File: src/rtl/nn_bus_pkg.sv
// ============================================================================
// Module : nn_bus_pkg
// Brief  : Shared widths, command record and holding-state encoding for the NN bus master.
// Rev    : 1.0  initial release
// ============================================================================
`default_nettype none

package nn_bus_pkg;

  localparam int   NN_ADDR_W   = 20;
  localparam int   NN_DATA_W   = 32;
  localparam logic NN_RW_WRITE = 1'b1;

  typedef struct packed {
    logic                 rw;
    logic [NN_ADDR_W-1:0] addr;
    logic [NN_DATA_W-1:0] data;
  } nn_cmd_t;

  typedef enum logic [0:0] {
    HOLD_EMPTY = 1'b0,
    HOLD_HELD  = 1'b1
  } hold_state_t;

endpackage

`default_nettype wire

File: src/rtl/nn_bus_master_if.sv
// ============================================================================
// Module : nn_bus_master_if
// Brief  : Command stream, NN transfer bus and response stream of the NN bus master.
// Rev    : 1.0  initial release
// ============================================================================
`default_nettype none

interface nn_bus_master_if;
  import nn_bus_pkg::*;

  logic                 cmd_valid;
  logic                 cmd_ready;
  logic                 cmd_rw;
  logic [NN_ADDR_W-1:0] cmd_addr;
  logic [NN_DATA_W-1:0] cmd_data;

  logic                 RW;
  logic                 sel;
  logic [NN_ADDR_W-1:0] addr;
  logic [NN_DATA_W-1:0] din;
  logic [NN_DATA_W-1:0] dout;
  logic                 bus_stop;
  logic                 pushout;

  logic                 rsp_valid;
  logic                 rsp_ready;
  logic [NN_DATA_W-1:0] rsp_data;
  logic                 err_spurious;

  modport master (
    input  cmd_valid, cmd_rw, cmd_addr, cmd_data, dout, bus_stop, pushout, rsp_ready,
    output cmd_ready, RW, sel, addr, din, rsp_valid, rsp_data, err_spurious
  );

  modport slave (
    output cmd_valid, cmd_rw, cmd_addr, cmd_data, dout, bus_stop, pushout, rsp_ready,
    input  cmd_ready, RW, sel, addr, din, rsp_valid, rsp_data, err_spurious
  );

endinterface

`default_nettype wire

File: src/rtl/nn_rsp_fifo.sv
// ============================================================================
// Module : nn_rsp_fifo
// Brief  : Synchronous power-of-two FIFO with occupancy count; head reads as zero when empty.
// Rev    : 1.0  initial release
// ============================================================================
`default_nettype none

module nn_rsp_fifo #(
  parameter  int DEPTH = 4,
  parameter  int WIDTH = 32,
  localparam int PTR_W = $clog2(DEPTH),
  localparam int CNT_W = PTR_W + 1
) (
  input  wire logic             clk,
  input  wire logic             reset,
  input  wire logic             push,
  input  wire logic [WIDTH-1:0] push_data,
  input  wire logic             pop,
  output logic      [WIDTH-1:0] head,
  output logic                  valid,
  output logic      [CNT_W-1:0] count
);

  localparam logic [CNT_W-1:0] FULL_CNT = CNT_W'(DEPTH);

  logic [WIDTH-1:0] r_mem [DEPTH];
  logic [PTR_W-1:0] r_wr_ptr;
  logic [PTR_W-1:0] r_rd_ptr;
  logic [CNT_W-1:0] r_count;
  logic             w_push;
  logic             w_pop;

  assign w_pop  = pop && (r_count != '0);
  assign w_push = push && ((r_count != FULL_CNT) || w_pop);

  always_ff @(posedge clk) begin
    if (w_push) begin
      r_mem[r_wr_ptr] <= push_data;
    end
  end

  always_ff @(posedge clk or negedge reset) begin
    if (!reset) begin
      r_wr_ptr <= '0;
      r_rd_ptr <= '0;
      r_count  <= '0;
    end else begin
      if (w_push) r_wr_ptr <= r_wr_ptr + PTR_W'(1);
      if (w_pop)  r_rd_ptr <= r_rd_ptr + PTR_W'(1);
      case ({w_push, w_pop})
        2'b10:   r_count <= r_count + CNT_W'(1);
        2'b01:   r_count <= r_count - CNT_W'(1);
        default: r_count <= r_count;
      endcase
    end
  end

  // Gate the head so a flushed FIFO presents zero instead of stale storage.
  assign valid = (r_count != '0);
  assign head  = valid ? r_mem[r_rd_ptr] : '0;
  assign count = r_count;

endmodule

`default_nettype wire

File: src/rtl/nn_bus_master.sv
// ============================================================================
// Module : nn_bus_master
// Brief  : Issues queued commands as sel transfers to the NN block; credit-gated reads.
// Rev    : 1.0  initial release
// ============================================================================
`default_nettype none

module nn_bus_master
  import nn_bus_pkg::*;
#(
  parameter int RSP_DEPTH = 4
) (
  input wire logic        clk,
  input wire logic        reset,
  nn_bus_master_if.master bus
);

  localparam int               CNT_W        = $clog2(RSP_DEPTH) + 1;
  localparam logic [CNT_W:0]   CREDIT_LIMIT = (CNT_W + 1)'(RSP_DEPTH);

  hold_state_t      r_state;
  hold_state_t      w_state_nxt;
  nn_cmd_t          r_cmd;
  logic [CNT_W-1:0] r_outstanding;
  logic             r_err;
  logic [CNT_W-1:0] w_rsp_count;
  logic [CNT_W:0]   w_credit_sum;
  logic             w_credit_ok;
  logic             w_sel;
  logic             w_accept;
  logic             w_cmd_ready;
  logic             w_take;
  logic             w_rd_issue;
  logic             w_rd_return;
  logic             w_spurious;
  logic             w_rsp_pop;

  // Credit counts both queued responses and reads still in flight, so a return always fits.
  assign w_credit_sum = {1'b0, w_rsp_count} + {1'b0, r_outstanding};
  assign w_credit_ok  = (w_credit_sum < CREDIT_LIMIT);
  assign w_sel        = (r_state == HOLD_HELD) && ((r_cmd.rw == NN_RW_WRITE) || w_credit_ok);
  assign w_accept     = w_sel && !bus.bus_stop;
  assign w_cmd_ready  = (r_state == HOLD_EMPTY) || w_accept;
  assign w_take       = bus.cmd_valid && w_cmd_ready;
  assign w_rd_issue   = w_accept && (r_cmd.rw != NN_RW_WRITE);
  assign w_rd_return  = bus.pushout && (r_outstanding != '0);
  assign w_spurious   = bus.pushout && (r_outstanding == '0);
  assign w_rsp_pop    = bus.rsp_valid && bus.rsp_ready;

  always_ff @(posedge clk or negedge reset) begin
    if (!reset) begin
      r_state <= HOLD_EMPTY;
    end else begin
      r_state <= w_state_nxt;
    end
  end

  always_comb begin
    w_state_nxt = r_state;
    case (r_state)
      HOLD_EMPTY: if (w_take) w_state_nxt = HOLD_HELD;
      HOLD_HELD:  if (w_accept && !w_take) w_state_nxt = HOLD_EMPTY;
      default:    w_state_nxt = HOLD_EMPTY;
    endcase
  end

  always_ff @(posedge clk or negedge reset) begin
    if (!reset) begin
      r_cmd <= '0;
    end else if (w_take) begin
      r_cmd <= {bus.cmd_rw, bus.cmd_addr, bus.cmd_data};
    end
  end

  always_ff @(posedge clk or negedge reset) begin
    if (!reset) begin
      r_outstanding <= '0;
      r_err         <= 1'b0;
    end else begin
      case ({w_rd_issue, w_rd_return})
        2'b10:   r_outstanding <= r_outstanding + CNT_W'(1);
        2'b01:   r_outstanding <= r_outstanding - CNT_W'(1);
        default: r_outstanding <= r_outstanding;
      endcase
      if (w_spurious) r_err <= 1'b1;
    end
  end

  nn_rsp_fifo #(
    .DEPTH (RSP_DEPTH),
    .WIDTH (NN_DATA_W)
  ) u_rsp_fifo (
    .clk       (clk),
    .reset     (reset),
    .push      (w_rd_return),
    .push_data (bus.dout),
    .pop       (w_rsp_pop),
    .head      (bus.rsp_data),
    .valid     (bus.rsp_valid),
    .count     (w_rsp_count)
  );

  assign bus.sel          = w_sel;
  assign bus.RW           = r_cmd.rw;
  assign bus.addr         = r_cmd.addr;
  assign bus.din          = r_cmd.data;
  assign bus.cmd_ready    = w_cmd_ready;
  assign bus.err_spurious = r_err;

endmodule

`default_nettype wire

File: src/flat_wrapper.sv
// flat-port wrapper written by rule: the top's interface ports become plain ports
module nn_bus_master_flat import nn_bus_pkg::*;
#(
  parameter int RSP_DEPTH = 4
)
  (clk, reset, bus_cmd_valid, bus_cmd_rw, bus_cmd_addr, bus_cmd_data, bus_dout, bus_bus_stop, bus_pushout, bus_rsp_ready, bus_cmd_ready, bus_RW, bus_sel, bus_addr, bus_din, bus_rsp_valid, bus_rsp_data, bus_err_spurious);
  nn_bus_master_if bus_i ();
  input wire logic clk;
  input wire logic reset;
  input wire logic [$bits(bus_i.cmd_valid)-1:0] bus_cmd_valid;
  input wire logic [$bits(bus_i.cmd_rw)-1:0] bus_cmd_rw;
  input wire logic [$bits(bus_i.cmd_addr)-1:0] bus_cmd_addr;
  input wire logic [$bits(bus_i.cmd_data)-1:0] bus_cmd_data;
  input wire logic [$bits(bus_i.dout)-1:0] bus_dout;
  input wire logic [$bits(bus_i.bus_stop)-1:0] bus_bus_stop;
  input wire logic [$bits(bus_i.pushout)-1:0] bus_pushout;
  input wire logic [$bits(bus_i.rsp_ready)-1:0] bus_rsp_ready;
  output wire logic [$bits(bus_i.cmd_ready)-1:0] bus_cmd_ready;
  output wire logic [$bits(bus_i.RW)-1:0] bus_RW;
  output wire logic [$bits(bus_i.sel)-1:0] bus_sel;
  output wire logic [$bits(bus_i.addr)-1:0] bus_addr;
  output wire logic [$bits(bus_i.din)-1:0] bus_din;
  output wire logic [$bits(bus_i.rsp_valid)-1:0] bus_rsp_valid;
  output wire logic [$bits(bus_i.rsp_data)-1:0] bus_rsp_data;
  output wire logic [$bits(bus_i.err_spurious)-1:0] bus_err_spurious;
  assign bus_i.cmd_valid = bus_cmd_valid;
  assign bus_i.cmd_rw = bus_cmd_rw;
  assign bus_i.cmd_addr = bus_cmd_addr;
  assign bus_i.cmd_data = bus_cmd_data;
  assign bus_i.dout = bus_dout;
  assign bus_i.bus_stop = bus_bus_stop;
  assign bus_i.pushout = bus_pushout;
  assign bus_i.rsp_ready = bus_rsp_ready;
  assign bus_cmd_ready = bus_i.cmd_ready;
  assign bus_RW = bus_i.RW;
  assign bus_sel = bus_i.sel;
  assign bus_addr = bus_i.addr;
  assign bus_din = bus_i.din;
  assign bus_rsp_valid = bus_i.rsp_valid;
  assign bus_rsp_data = bus_i.rsp_data;
  assign bus_err_spurious = bus_i.err_spurious;
  nn_bus_master #(.RSP_DEPTH(RSP_DEPTH)) u_core (.clk(clk), .reset(reset), .bus(bus_i));
endmodule
File: config.mk
export PLATFORM = asap7
export DESIGN_NAME = nn_bus_master_flat
export DESIGN_NICKNAME = d
export VERILOG_FILES = /design/src/rtl/nn_bus_pkg.sv /design/src/rtl/nn_bus_master_if.sv /design/src/rtl/nn_rsp_fifo.sv /design/src/rtl/nn_bus_master.sv /design/src/flat_wrapper.sv
export SDC_FILE = /design/constraint.sdc
export NUM_CORES = 1
export LEC_CHECK = 0
export ABC_AREA = 1
export CELL_PAD_IN_SITES_DETAIL_PLACEMENT = 1
export CELL_PAD_IN_SITES_GLOBAL_PLACEMENT = 2
export CORE_MARGIN = 1.2
export CORE_UTILIZATION = 35
export CORNER = BC
export DETAILED_ROUTE_END_ITERATION = 8
export DONT_BUFFER_PORTS = 1
export PLACE_DENSITY = 0.73
export SYNTH_ARGS = -nofsm -noshare
export SYNTH_HDL_FRONTEND = slang
export SYNTH_SLANG_ARGS = --single-unit
export TNS_END_PERCENT = 20
File: constraint.sdc
# times in ps, capacitances in fF
create_clock -name clk -period 360 [get_ports clk]
set_input_delay 72 -clock clk [delete_from_list [all_inputs] [get_ports clk]]
set_output_delay 72 -clock clk [all_outputs]
set_load 0.5 [all_outputs]
==> impl_metrics.ini, run 1 <==
[cts]
holdBufCountCts = 1
cts_resized = 0
h-tree-depth = 4
numCtsBuffers = 17
cts_setup_buffers = 0
cts.sinks = 193
cts_tree = built
clock_latency_ps = 64
cts_root_buffer = BUFx4
clk_pin_slew_ps = 16
ctsLongestPathBuffers = 2

[global_route]
grt_pass1_wl_um = 3979
grt_pass1_vias = 7192
grt_use_total_pct = 6.837
overflow = 0
grt_max_degree = 66

[setup_path]
crit_arrival_ps = 251
end_kind = output pin
cp_max_fo = 59
crit_type = register to output pin
reg2reg_from = u_core.r_outstanding[1]
r2r_setup_slack_ps = 79
worstRegToRegCells = 9
r2r_end = u_core.bus.din[25]
worstPathRequired_ps = 288
crit_path_start_kind = register

[power_and_ir_drop]
p_switching_mw = 1.547
ir_worst_vdd_mv = 6.412
p_comb_share_pct = 42.6
p_int_mw = 2.812
power_frac_clock_pct = 15.9
power_leakage_nw = 69.52
swShare_pct = 35.49
seqPwrFrac_pct = 41.5
power.density_mw_per_mm2 = 32220

[final_layout]
final_cell_area_um2 = 135.3
seq_area_um2 = 61.97
layout_common_cells = AO21x1, NAND2x1, DFFHQNx1
num_antenna_cells = 0
area_growth_syn_to_layout_pct = 5.646
nNetsFinal = 1032
drive_above_1_share_pct = 17.19
post-route-util_pct = 37.56
mostFrequentLayoutCell = AO21x1
stdcell_count = 1094
multi_input_area_um2 = 56.06
nFillCells = 1996

[detailed_routing]
wire_per_inst_um = 2.380
via_count = 7577
wl_m3_um = 1113
wl_m2_um = 1092
routed-wl-m4_um = 261
route.detailed.drc = 0
drt_iter0_drc = 108
ant_nets = 0
via_per_inst = 6.926
first_pass_iters = 4
routed_wl_um = 2604

[placed_design]
place_area_um2 = 129.6
globalplace.congestion = 0.5324
port_buffers = 0
dpl.hpwl_um = 1740
dp_cells = 1061

[worst_hold_path]
hold_path.class = input port to register
min_from = bus_cmd_data[1]
whs_path_depth = 2
hold_end = u_core.bus.din[1]

[logic_synthesis]
synth_area_leader_cell = DFFHQNx1
netlist_top_cells_area = DFFHQNx1, DFFASRHQNx1, AO21x1
synth_top_area_share_pct = 29.14
yosysWarnings = 1
synth_seq_area_share_pct = 48.37
synth.ff_latch_count = 193
synth_area_um2 = 128.1
synth_cell_types = 29
syn-instance-count = 907
syn_avg_cell_area_um2 = 0.1412

[sta]
period_share_pct = 89.79
hold_viol = 0
setup_viol = 0
drv_slew = 0
finalSetupTns_ps = 0
fin_skew_ps = 3.701
max_freq_mhz = 3094
relSlewSlack_pct = 26.71
worstMarginPinSlew_ps = 234.5
period_needed_ps = 323.3
rsz0062_at_grt = false

[floorplanning]
initial_core_util_pct = 35.56
die_h_um = 21.53
ioPinCount = 180
dieArea_um2 = 463.6
die_w_um = 21.53
core_region_area_um2 = 360.3
rows = 70

[run_status]
outcome = finished, final reports clean

[flow_run]
drv_cap = 0
[worst max-delay path: stages, from the launching register on]
cell,delay [ps]
DFFASRHQNx1,46
INVx2,58
AO21x1,37
AO21x1,19
AOI21x1,10
[power by group through the flow]
| stage | clock network (mW) | logic (mW) | registers, mW |
|---|---|---|---|
| detailed placement | 0 | 1.88 | 1.84 |
| global route | 0.729 | 1.98 | 1.84 |
| global placement | 0 | 1.87 | 1.84 |
| CTS | 0.705 | 1.89 | 1.81 |
| finish | 0.692 | 1.86 | 1.81 |
| floorplan | 0 | 1.78 | 1.81 |
[per-layer routing]
metal	vias up	global-route usage (%)	share of wire (%)
M3	343	12.05	43
M7	-	0	0
M6	0	0	0
M5	0	2.725	5.2
M1	2966	-	-
M2	4160	15.93	42
M4	108	3.160	10
[worst max path at each step]
stage,startpoint,end,cells past startpoint
after floorplan,u_core.r_outstanding[1],u_core.u_rsp_fifo.r_mem[3][10],8
after global placement,u_core.r_outstanding[1],u_core.u_rsp_fifo.r_mem[0][11],6
after detailed placement,u_core.r_outstanding[1],u_core.u_rsp_fifo.r_mem[0][12],6
after CTS,u_core.u_rsp_fifo.r_rd_ptr[1],bus_rsp_data[11],4
after global routing,u_core.u_rsp_fifo.r_rd_ptr[1],bus_rsp_data[11],4
final,u_core.u_rsp_fifo.r_rd_ptr[1],bus_rsp_data[11],4
[cells in the mapped netlist]
cell and count:
INVx1 70, INVx2 1, NAND2x1 129, AO21x1 161
NOR3x1 1, DFFASRHQNx1 65, AO21x2 34, TIEHIx1 1
BUFx4f 3, OR2x2 1, BUFx2 26, AND3x1 3
BUFx6f 10, NOR2x2 2, BUFx12f 6, OA21x2 64
OAI21x1 57, DFFHQNx1 128, BUFx3 19, OR4x1 2
XOR2x2 6, AND3x4 2, NOR2x1 73, AND2x2 1
OAI22x1 2, AOI21x1 35, NAND3x1 2, XNOR2x2 2
AND2x4 1
[area by class of cell]
class                   instances  share of cell area [%]
clock inverters                10                  0.8188
multi-input cells             578                   41.42
flip-flops and latches        193                   45.79
well taps                     140                   3.017
tie cells                      65                   2.101
clock buffers                  22                   3.361
repair buffers                 15                   1.174
inverters                      71                   2.316
[per-stage QoR]
| step | worst slack (ps) | total power [mW] | hold slack (ps) |
|---|---|---|---|
| after floorplan | 145.3 | 3.588 | 36.92 |
| after global placement | 87.81 | 3.707 | 37.74 |
| after detailed placement | 84.19 | 3.719 | 38.06 |
| after CTS | 34.26 | 4.412 | 2.529 |
| after global routing | 23.14 | 4.550 | 0.9520 |
| final | 36.74 | 4.360 | 6.163 |
[cells by family (layout without fill, tap and decap cells)]
group	after synthesis	in the layout	synth area share, %
xor+xnor	8	8	1.002
simple gates	217	217	15.33
buf+inv	135	118	7.853
flops	193	193	48.37
compound gates	353	353	27.41
other cells	1	65	0.03415
[sequential cells by signal (all words and copies together), names as in the netlist]
name and cells:
u_core.bus.din 32, u_core.u_rsp_fifo.r_rd_ptr 2, u_core.bus.err_spurious 1, u_core.u_rsp_fifo.r_mem 128
u_core.bus.RW 1, u_core.r_state 1, u_core.u_rsp_fifo.count 3, u_core.r_outstanding 3
u_core.u_rsp_fifo.r_wr_ptr 2, u_core.bus.addr 20
No activity file was read; power rests on OpenSTA's default activity.
==> run 2, diff against run 1 <==
--- a/config.mk
+++ b/config.mk
@@ -13,7 +13,7 @@
 export CORNER = BC
 export DETAILED_ROUTE_END_ITERATION = 8
 export DONT_BUFFER_PORTS = 1
-export PLACE_DENSITY = 0.73
+export PLACE_DENSITY = 0.7
 export SYNTH_ARGS = -nofsm -noshare
 export SYNTH_HDL_FRONTEND = slang
 export SYNTH_SLANG_ARGS = --single-unit
==> impl_metrics.ini, run 2 (same netlist as run 1, synthesis figures left out) <==
[sta]
worstMarginPinSlew_ps = 230.3
fin_skew_ps = 4.378
drv_slew = 0
max_freq_mhz = 3117
rsz0062_at_grt = false
setup_viol = 0
whs_ps = 5.591
hold_viol = 0
period_needed_ps = 320.8
relSlewSlack_pct = 28.04
period_share_pct = 89.12
finalSetupTns_ps = 0

[floorplanning]
dieArea_um2 = 463.6
ioPinCount = 180
die_w_um = 21.53
initial_core_util_pct = 35.56
core_region_area_um2 = 360.3
rows = 70
die_h_um = 21.53

[final_layout]
nFillCells = 2023
stdcell_count = 1094
largest_reg_flops = 128
regMostFlops = u_core.u_rsp_fifo.r_mem
post-route-util_pct = 37.54
layout_common_cells = AO21x1, NAND2x1, DFFHQNx1
area_growth_syn_to_layout_pct = 5.566
num_antenna_cells = 0
drive_above_1_share_pct = 17.19
nNetsFinal = 1033
mostFrequentLayoutCell = AO21x1

[setup_path]
crit_path_start_kind = register
worstPathRequired_ps = 288
crit_arrival_ps = 249
cp_max_fo = 65
crit_type = register to output pin
end_kind = output pin

[power_and_ir_drop]
ir_worst_vdd_mv = 6.116
power.density_mw_per_mm2 = 32230
power_leakage_nw = 69.64

[detailed_routing]
ant_nets = 0
route.detailed.drc = 0
wire_per_inst_um = 2.453
first_pass_iters = 4
via_count = 7636
routed_wl_um = 2684
via_per_inst = 6.980
drt_iter0_drc = 117

[worst_hold_path]
hold_path.class = input port to register

[global_route]
grt_pass1_vias = 7182
grt_pass1_wl_um = 4025
grt_max_degree = 66
overflow = 0
grt_use_total_pct = 6.993

[placed_design]
port_buffers = 0
globalplace.congestion = 0.5294
dp_cells = 1062
dpl.hpwl_um = 1781

[cts]
cts_root_buffer = BUFx4
clock_latency_ps = 65
cts.sinks = 193
h-tree-depth = 4
numCtsBuffers = 17
cts_setup_buffers = 0
clk_pin_slew_ps = 16
holdBufCountCts = 1
cts_tree = built
cts_resized = 0
ctsLongestPathBuffers = 2

[flow_run]
drv_cap = 0

[run_status]
outcome = finished, final reports clean
==> run 2: layer usage <==
layer | part of all wire (%) | GRT usage (%) | routed length (um)
M3 | 45 | 12.98 | 1209
M4 | 9.1 | 3.042 | 243
M2 | 41 | 15.70 | 1101
M6 | 0 | 0 | 0
M5 | 4.8 | 2.760 | 129
M7 | 0 | 0 | 0
==> run 2: cell type report <==
class	instances	area (um^2)	area share, %
Multi-Input combinational cell	578	56.06	41.46
Tap cell	140	4.082	3.019
Inverter	71	3.135	2.318
Sequential cell	193	61.97	45.82
Timing Repair Buffer	16	1.793	1.326
Clock buffer	23	4.739	3.504
Clock inverter	8	0.6124	0.4528
Tie cell	65	2.843	2.102
==> run 2: through the flow <==
stage          setup slack (ps)  total power, mW  area [um^2]
5_1_grt                   25.90            4.544        135.2
3_3_place_gp              92.24            3.716        129.8
4_1_cts                   39.41            4.417        135.2
6_report                  39.16            4.358        135.2
3_5_place_dp              91.09            3.729        129.8
2_1_floorplan             145.3            3.588        130.9
==> run 2: report_power, final <==
| part | leakage, nW | internal (mW) | switching [mW] |
|---|---|---|---|
| Clock | 4.95 | 0.380 | 0.306 |
| Combinational | 38.2 | 0.936 | 0.925 |
| Sequential | 26.5 | 1.50 | 0.308 |
| Total | 69.6 | 2.82 | 1.54 |
==> run 2: critical path, stage by stage (launching register included) <==
cell and delay [ps]:
DFFASRHQNx1 46, BUFx3 49, AO21x1 35, AO21x1 18, AOI21x1 9
==> run 2: worst paths after layout <==
| kind | to | cells after the start | from | slack, ps |
|---|---|---|---|---|
| max reg2reg | u_core.bus.din[7] | 9 | u_core.r_outstanding[1] | 82 |
| max in group asynchronous | u_core.bus.din[14] | 1 | reset | 260 |
| min reg2reg | u_core.bus.addr[19] | 1 | u_core.bus.addr[19] | 38 |
| min in group asynchronous | u_core.bus.addr[0] | 1 | reset | 45 |
| max | bus_rsp_data[28] | 4 | u_core.u_rsp_fifo.r_rd_ptr[1] | 39 |
| min | u_core.bus.din[28] | 2 | bus_cmd_data[28] | 6 |
==> run 3, diff against run 2 <==
--- a/config.mk
+++ b/config.mk
@@ -8,13 +8,16 @@
 export ABC_AREA = 1
 export CELL_PAD_IN_SITES_DETAIL_PLACEMENT = 1
 export CELL_PAD_IN_SITES_GLOBAL_PLACEMENT = 2
-export CORE_MARGIN = 1.2
+export CORE_MARGIN = 1
 export CORE_UTILIZATION = 35
 export CORNER = BC
 export DETAILED_ROUTE_END_ITERATION = 8
 export DONT_BUFFER_PORTS = 1
-export PLACE_DENSITY = 0.7
+export PLACE_DENSITY = 0.69
+export RECOVER_POWER = 50
 export SYNTH_ARGS = -nofsm -noshare
 export SYNTH_HDL_FRONTEND = slang
+export SYNTH_HIERARCHICAL = 1
+export SYNTH_MINIMUM_KEEP_SIZE = 0
 export SYNTH_SLANG_ARGS = --single-unit
 export TNS_END_PERCENT = 20
==> impl_metrics.ini, run 3 <==
[cts]
numCtsBuffers = 17
clock_latency_ps = 66
clk_pin_slew_ps = 15
cts.sinks = 193
cts_root_buffer = BUFx4
ctsLongestPathBuffers = 2
cts_setup_buffers = 0
h-tree-depth = 4
cts_tree = built

[global_route]
grt_pass1_wl_um = 4224
grt_pass1_vias = 7630
grt_max_degree = 66
overflow = 0
grt_use_total_pct = 7.472

[final_layout]
num_antenna_cells = 0
stdcell_count = 1103
post-route-util_pct = 37.35
layout_common_cells = OAI21x1, NAND2x1, AO21x1
area_growth_syn_to_layout_pct = 5.683
largest_reg_flops = 128
drive_above_1_share_pct = 12.80
regMostFlops = u_core/u_rsp_fifo/r_mem
mostFrequentLayoutCell = OAI21x1
nNetsFinal = 1039

[floorplanning]
initial_core_util_pct = 35.34
ioPinCount = 180
rows = 71
dieArea_um2 = 454.4
die_h_um = 21.32
core_region_area_um2 = 369.6
die_w_um = 21.32

[setup_path]
crit_type = register to register
crit_top_cell = INVx1
max_stage_delay_ps = 75
reg2reg_from = u_core/r_outstanding[1]
crit_arrival_ps = 377
critPathTopFamily = buffers and inverters
crit_path_start_kind = register
cp_max_fo = 43
worstPathRequired_ps = 410
crit_chain = AND2x2 > AO21x1 > INVx1 > INVx1 > AOI21x1 > AND3x2 > BUFx2 > NAND2x1 > OAI21x1
worst-path-buf-inv = 3
worstSetupStartpoint = u_core/r_outstanding[1]
crit_slowest_cell = BUFx2
end_kind = register

[detailed_routing]
drt_iter0_drc = 149
routed-wl-m4_um = 357
via_count = 7879
wl_m3_um = 1207
ant_nets = 0
wire_per_inst_um = 2.497
via_per_inst = 7.143
routed_wl_um = 2754
first_pass_iters = 2
wl_m2_um = 1082
route.detailed.drc = 0

[sta]
period_needed_ps = 327.7
max_freq_mhz = 3051
worstMarginPinSlew_ps = 230.6
whs_ps = 6.668
finalSetupTns_ps = 0
drv_slew = 0
rsz0062_at_grt = false
period_share_pct = 91.03
setup_viol = 0
hold_viol = 0
relSlewSlack_pct = 27.93
fin_skew_ps = 4.886

[logic_synthesis]
synth_cell_types = 27
async_reset_ff_share_pct = 33.68
yosysWarnings = 34
syn-instance-count = 915
synth_common_cells = OAI21x1, AO21x1, NAND2x1
ys.flop_type = DFFHQNx1
syn_avg_cell_area_um2 = 0.1427
netlist_top_cells_area = DFFHQNx1, DFFASRHQNx1, OAI21x1
synth_top_area_share_pct = 28.58
synth_area_leader_cell = DFFHQNx1
synth.ff_latch_count = 193
synth_area_um2 = 130.6
synthMostInstantiatedCell = OAI21x1
synth_seq_area_share_pct = 47.45

[power_and_ir_drop]
ir_worst_vdd_mv = 5.586
swShare_pct = 36.13
power_frac_clock_pct = 17.3
p_switching_mw = 1.548
p_total_mw = 4.283
seqPwrFrac_pct = 41.8
power_leakage_nw = 71.49
p_comb_share_pct = 41.0
power.density_mw_per_mm2 = 31030
p_int_mw = 2.735

[worst_hold_path]
hold_path.class = input port to register
min_from = bus_dout[15]

[flow_run]
drv_cap = 0

[placed_design]
port_buffers = 0
dpl.hpwl_um = 1866
globalplace.congestion = 0.5380
dp_cells = 1070

[run_status]
outcome = finished, final reports clean
-- run 3: layout make-up --
| cell class | count | area, um^2 |
|---|---|---|
| clock buffers | 25 | 5.161 |
| repair buffers | 18 | 1.939 |
| tie cells | 65 | 2.843 |
| well taps | 142 | 4.141 |
| flip-flops and latches | 193 | 61.97 |
| clock inverters | 7 | 0.9040 |
| multi-input cells | 581 | 57.81 |
| inverters | 72 | 3.251 |
| fillers | 2066 | 231.5 |
-- run 3: cells by family after synthesis --
kind of cell	share of synthesized area, %
AO/OA/AOI/OAI	28.22
XOR/XNOR	1.105
buffers and inverters	8.105
flip-flops	47.45
other	0.06699
AND/OR/NAND/NOR	15.05
-- run 3: power by group through the flow --
stage	combinational (mW)	clock [mW]	sequential, mW
4_1_cts	1.79	0.754	1.79
3_3_place_gp	1.77	0	1.81
5_1_grt	1.87	0.777	1.81
3_5_place_dp	1.78	0	1.82
2_1_floorplan	1.67	0	1.79
6_report	1.76	0.739	1.79
-- run 3: metal layers --
layer | vias to the layer above | global-route usage [%]
M7 | - | 0
M5 | 2 | 2.602
M6 | 0 | 0
M4 | 97 | 5.492
M3 | 351 | 13.53
M1 | 3039 | -
M2 | 4390 | 15.46
-- run 3: final timing paths --
kind                                                  end  slack [ps]  cells after the start
min in group asynchronous              u_core/bus.din[13]          46                      1
max                        u_core/u_rsp_fifo/r_mem[2][29]          32                      9
min                        u_core/u_rsp_fifo/r_mem[1][15]           7                      2
min reg2reg                u_core/u_rsp_fifo/r_mem[1][12]          34                      1
max in group asynchronous   u_core/u_rsp_fifo/r_wr_ptr[1]         261                      1
max reg2reg                u_core/u_rsp_fifo/r_mem[2][29]          32                      9
-- run 3: stage by stage --
step / area, um^2 / setup WS (ps)
2_1_floorplan: 133.3 / 113.5
3_3_place_gp: 132.2 / 80.47
3_5_place_dp: 132.2 / 75.89
4_1_cts: 138.3 / 31.22
5_1_grt: 138.0 / 16.85
6_report: 138.0 / 32.28
-- run 3: worst reg2reg max path: stages, from the launching register on --
cell         delay, ps
DFFASRHQNx1         57
AND2x2              25
AO21x1              23
INVx1               20
INVx1               18
AOI21x1             23
AND3x2              28
BUFx2               76
NAND2x1             35
OAI21x1              9
-- run 3: what timing repair did --
action	CTS	global route
gates resized for setup	0	0
endpoints found under the hold margin	65	0
hold buffers	1	0
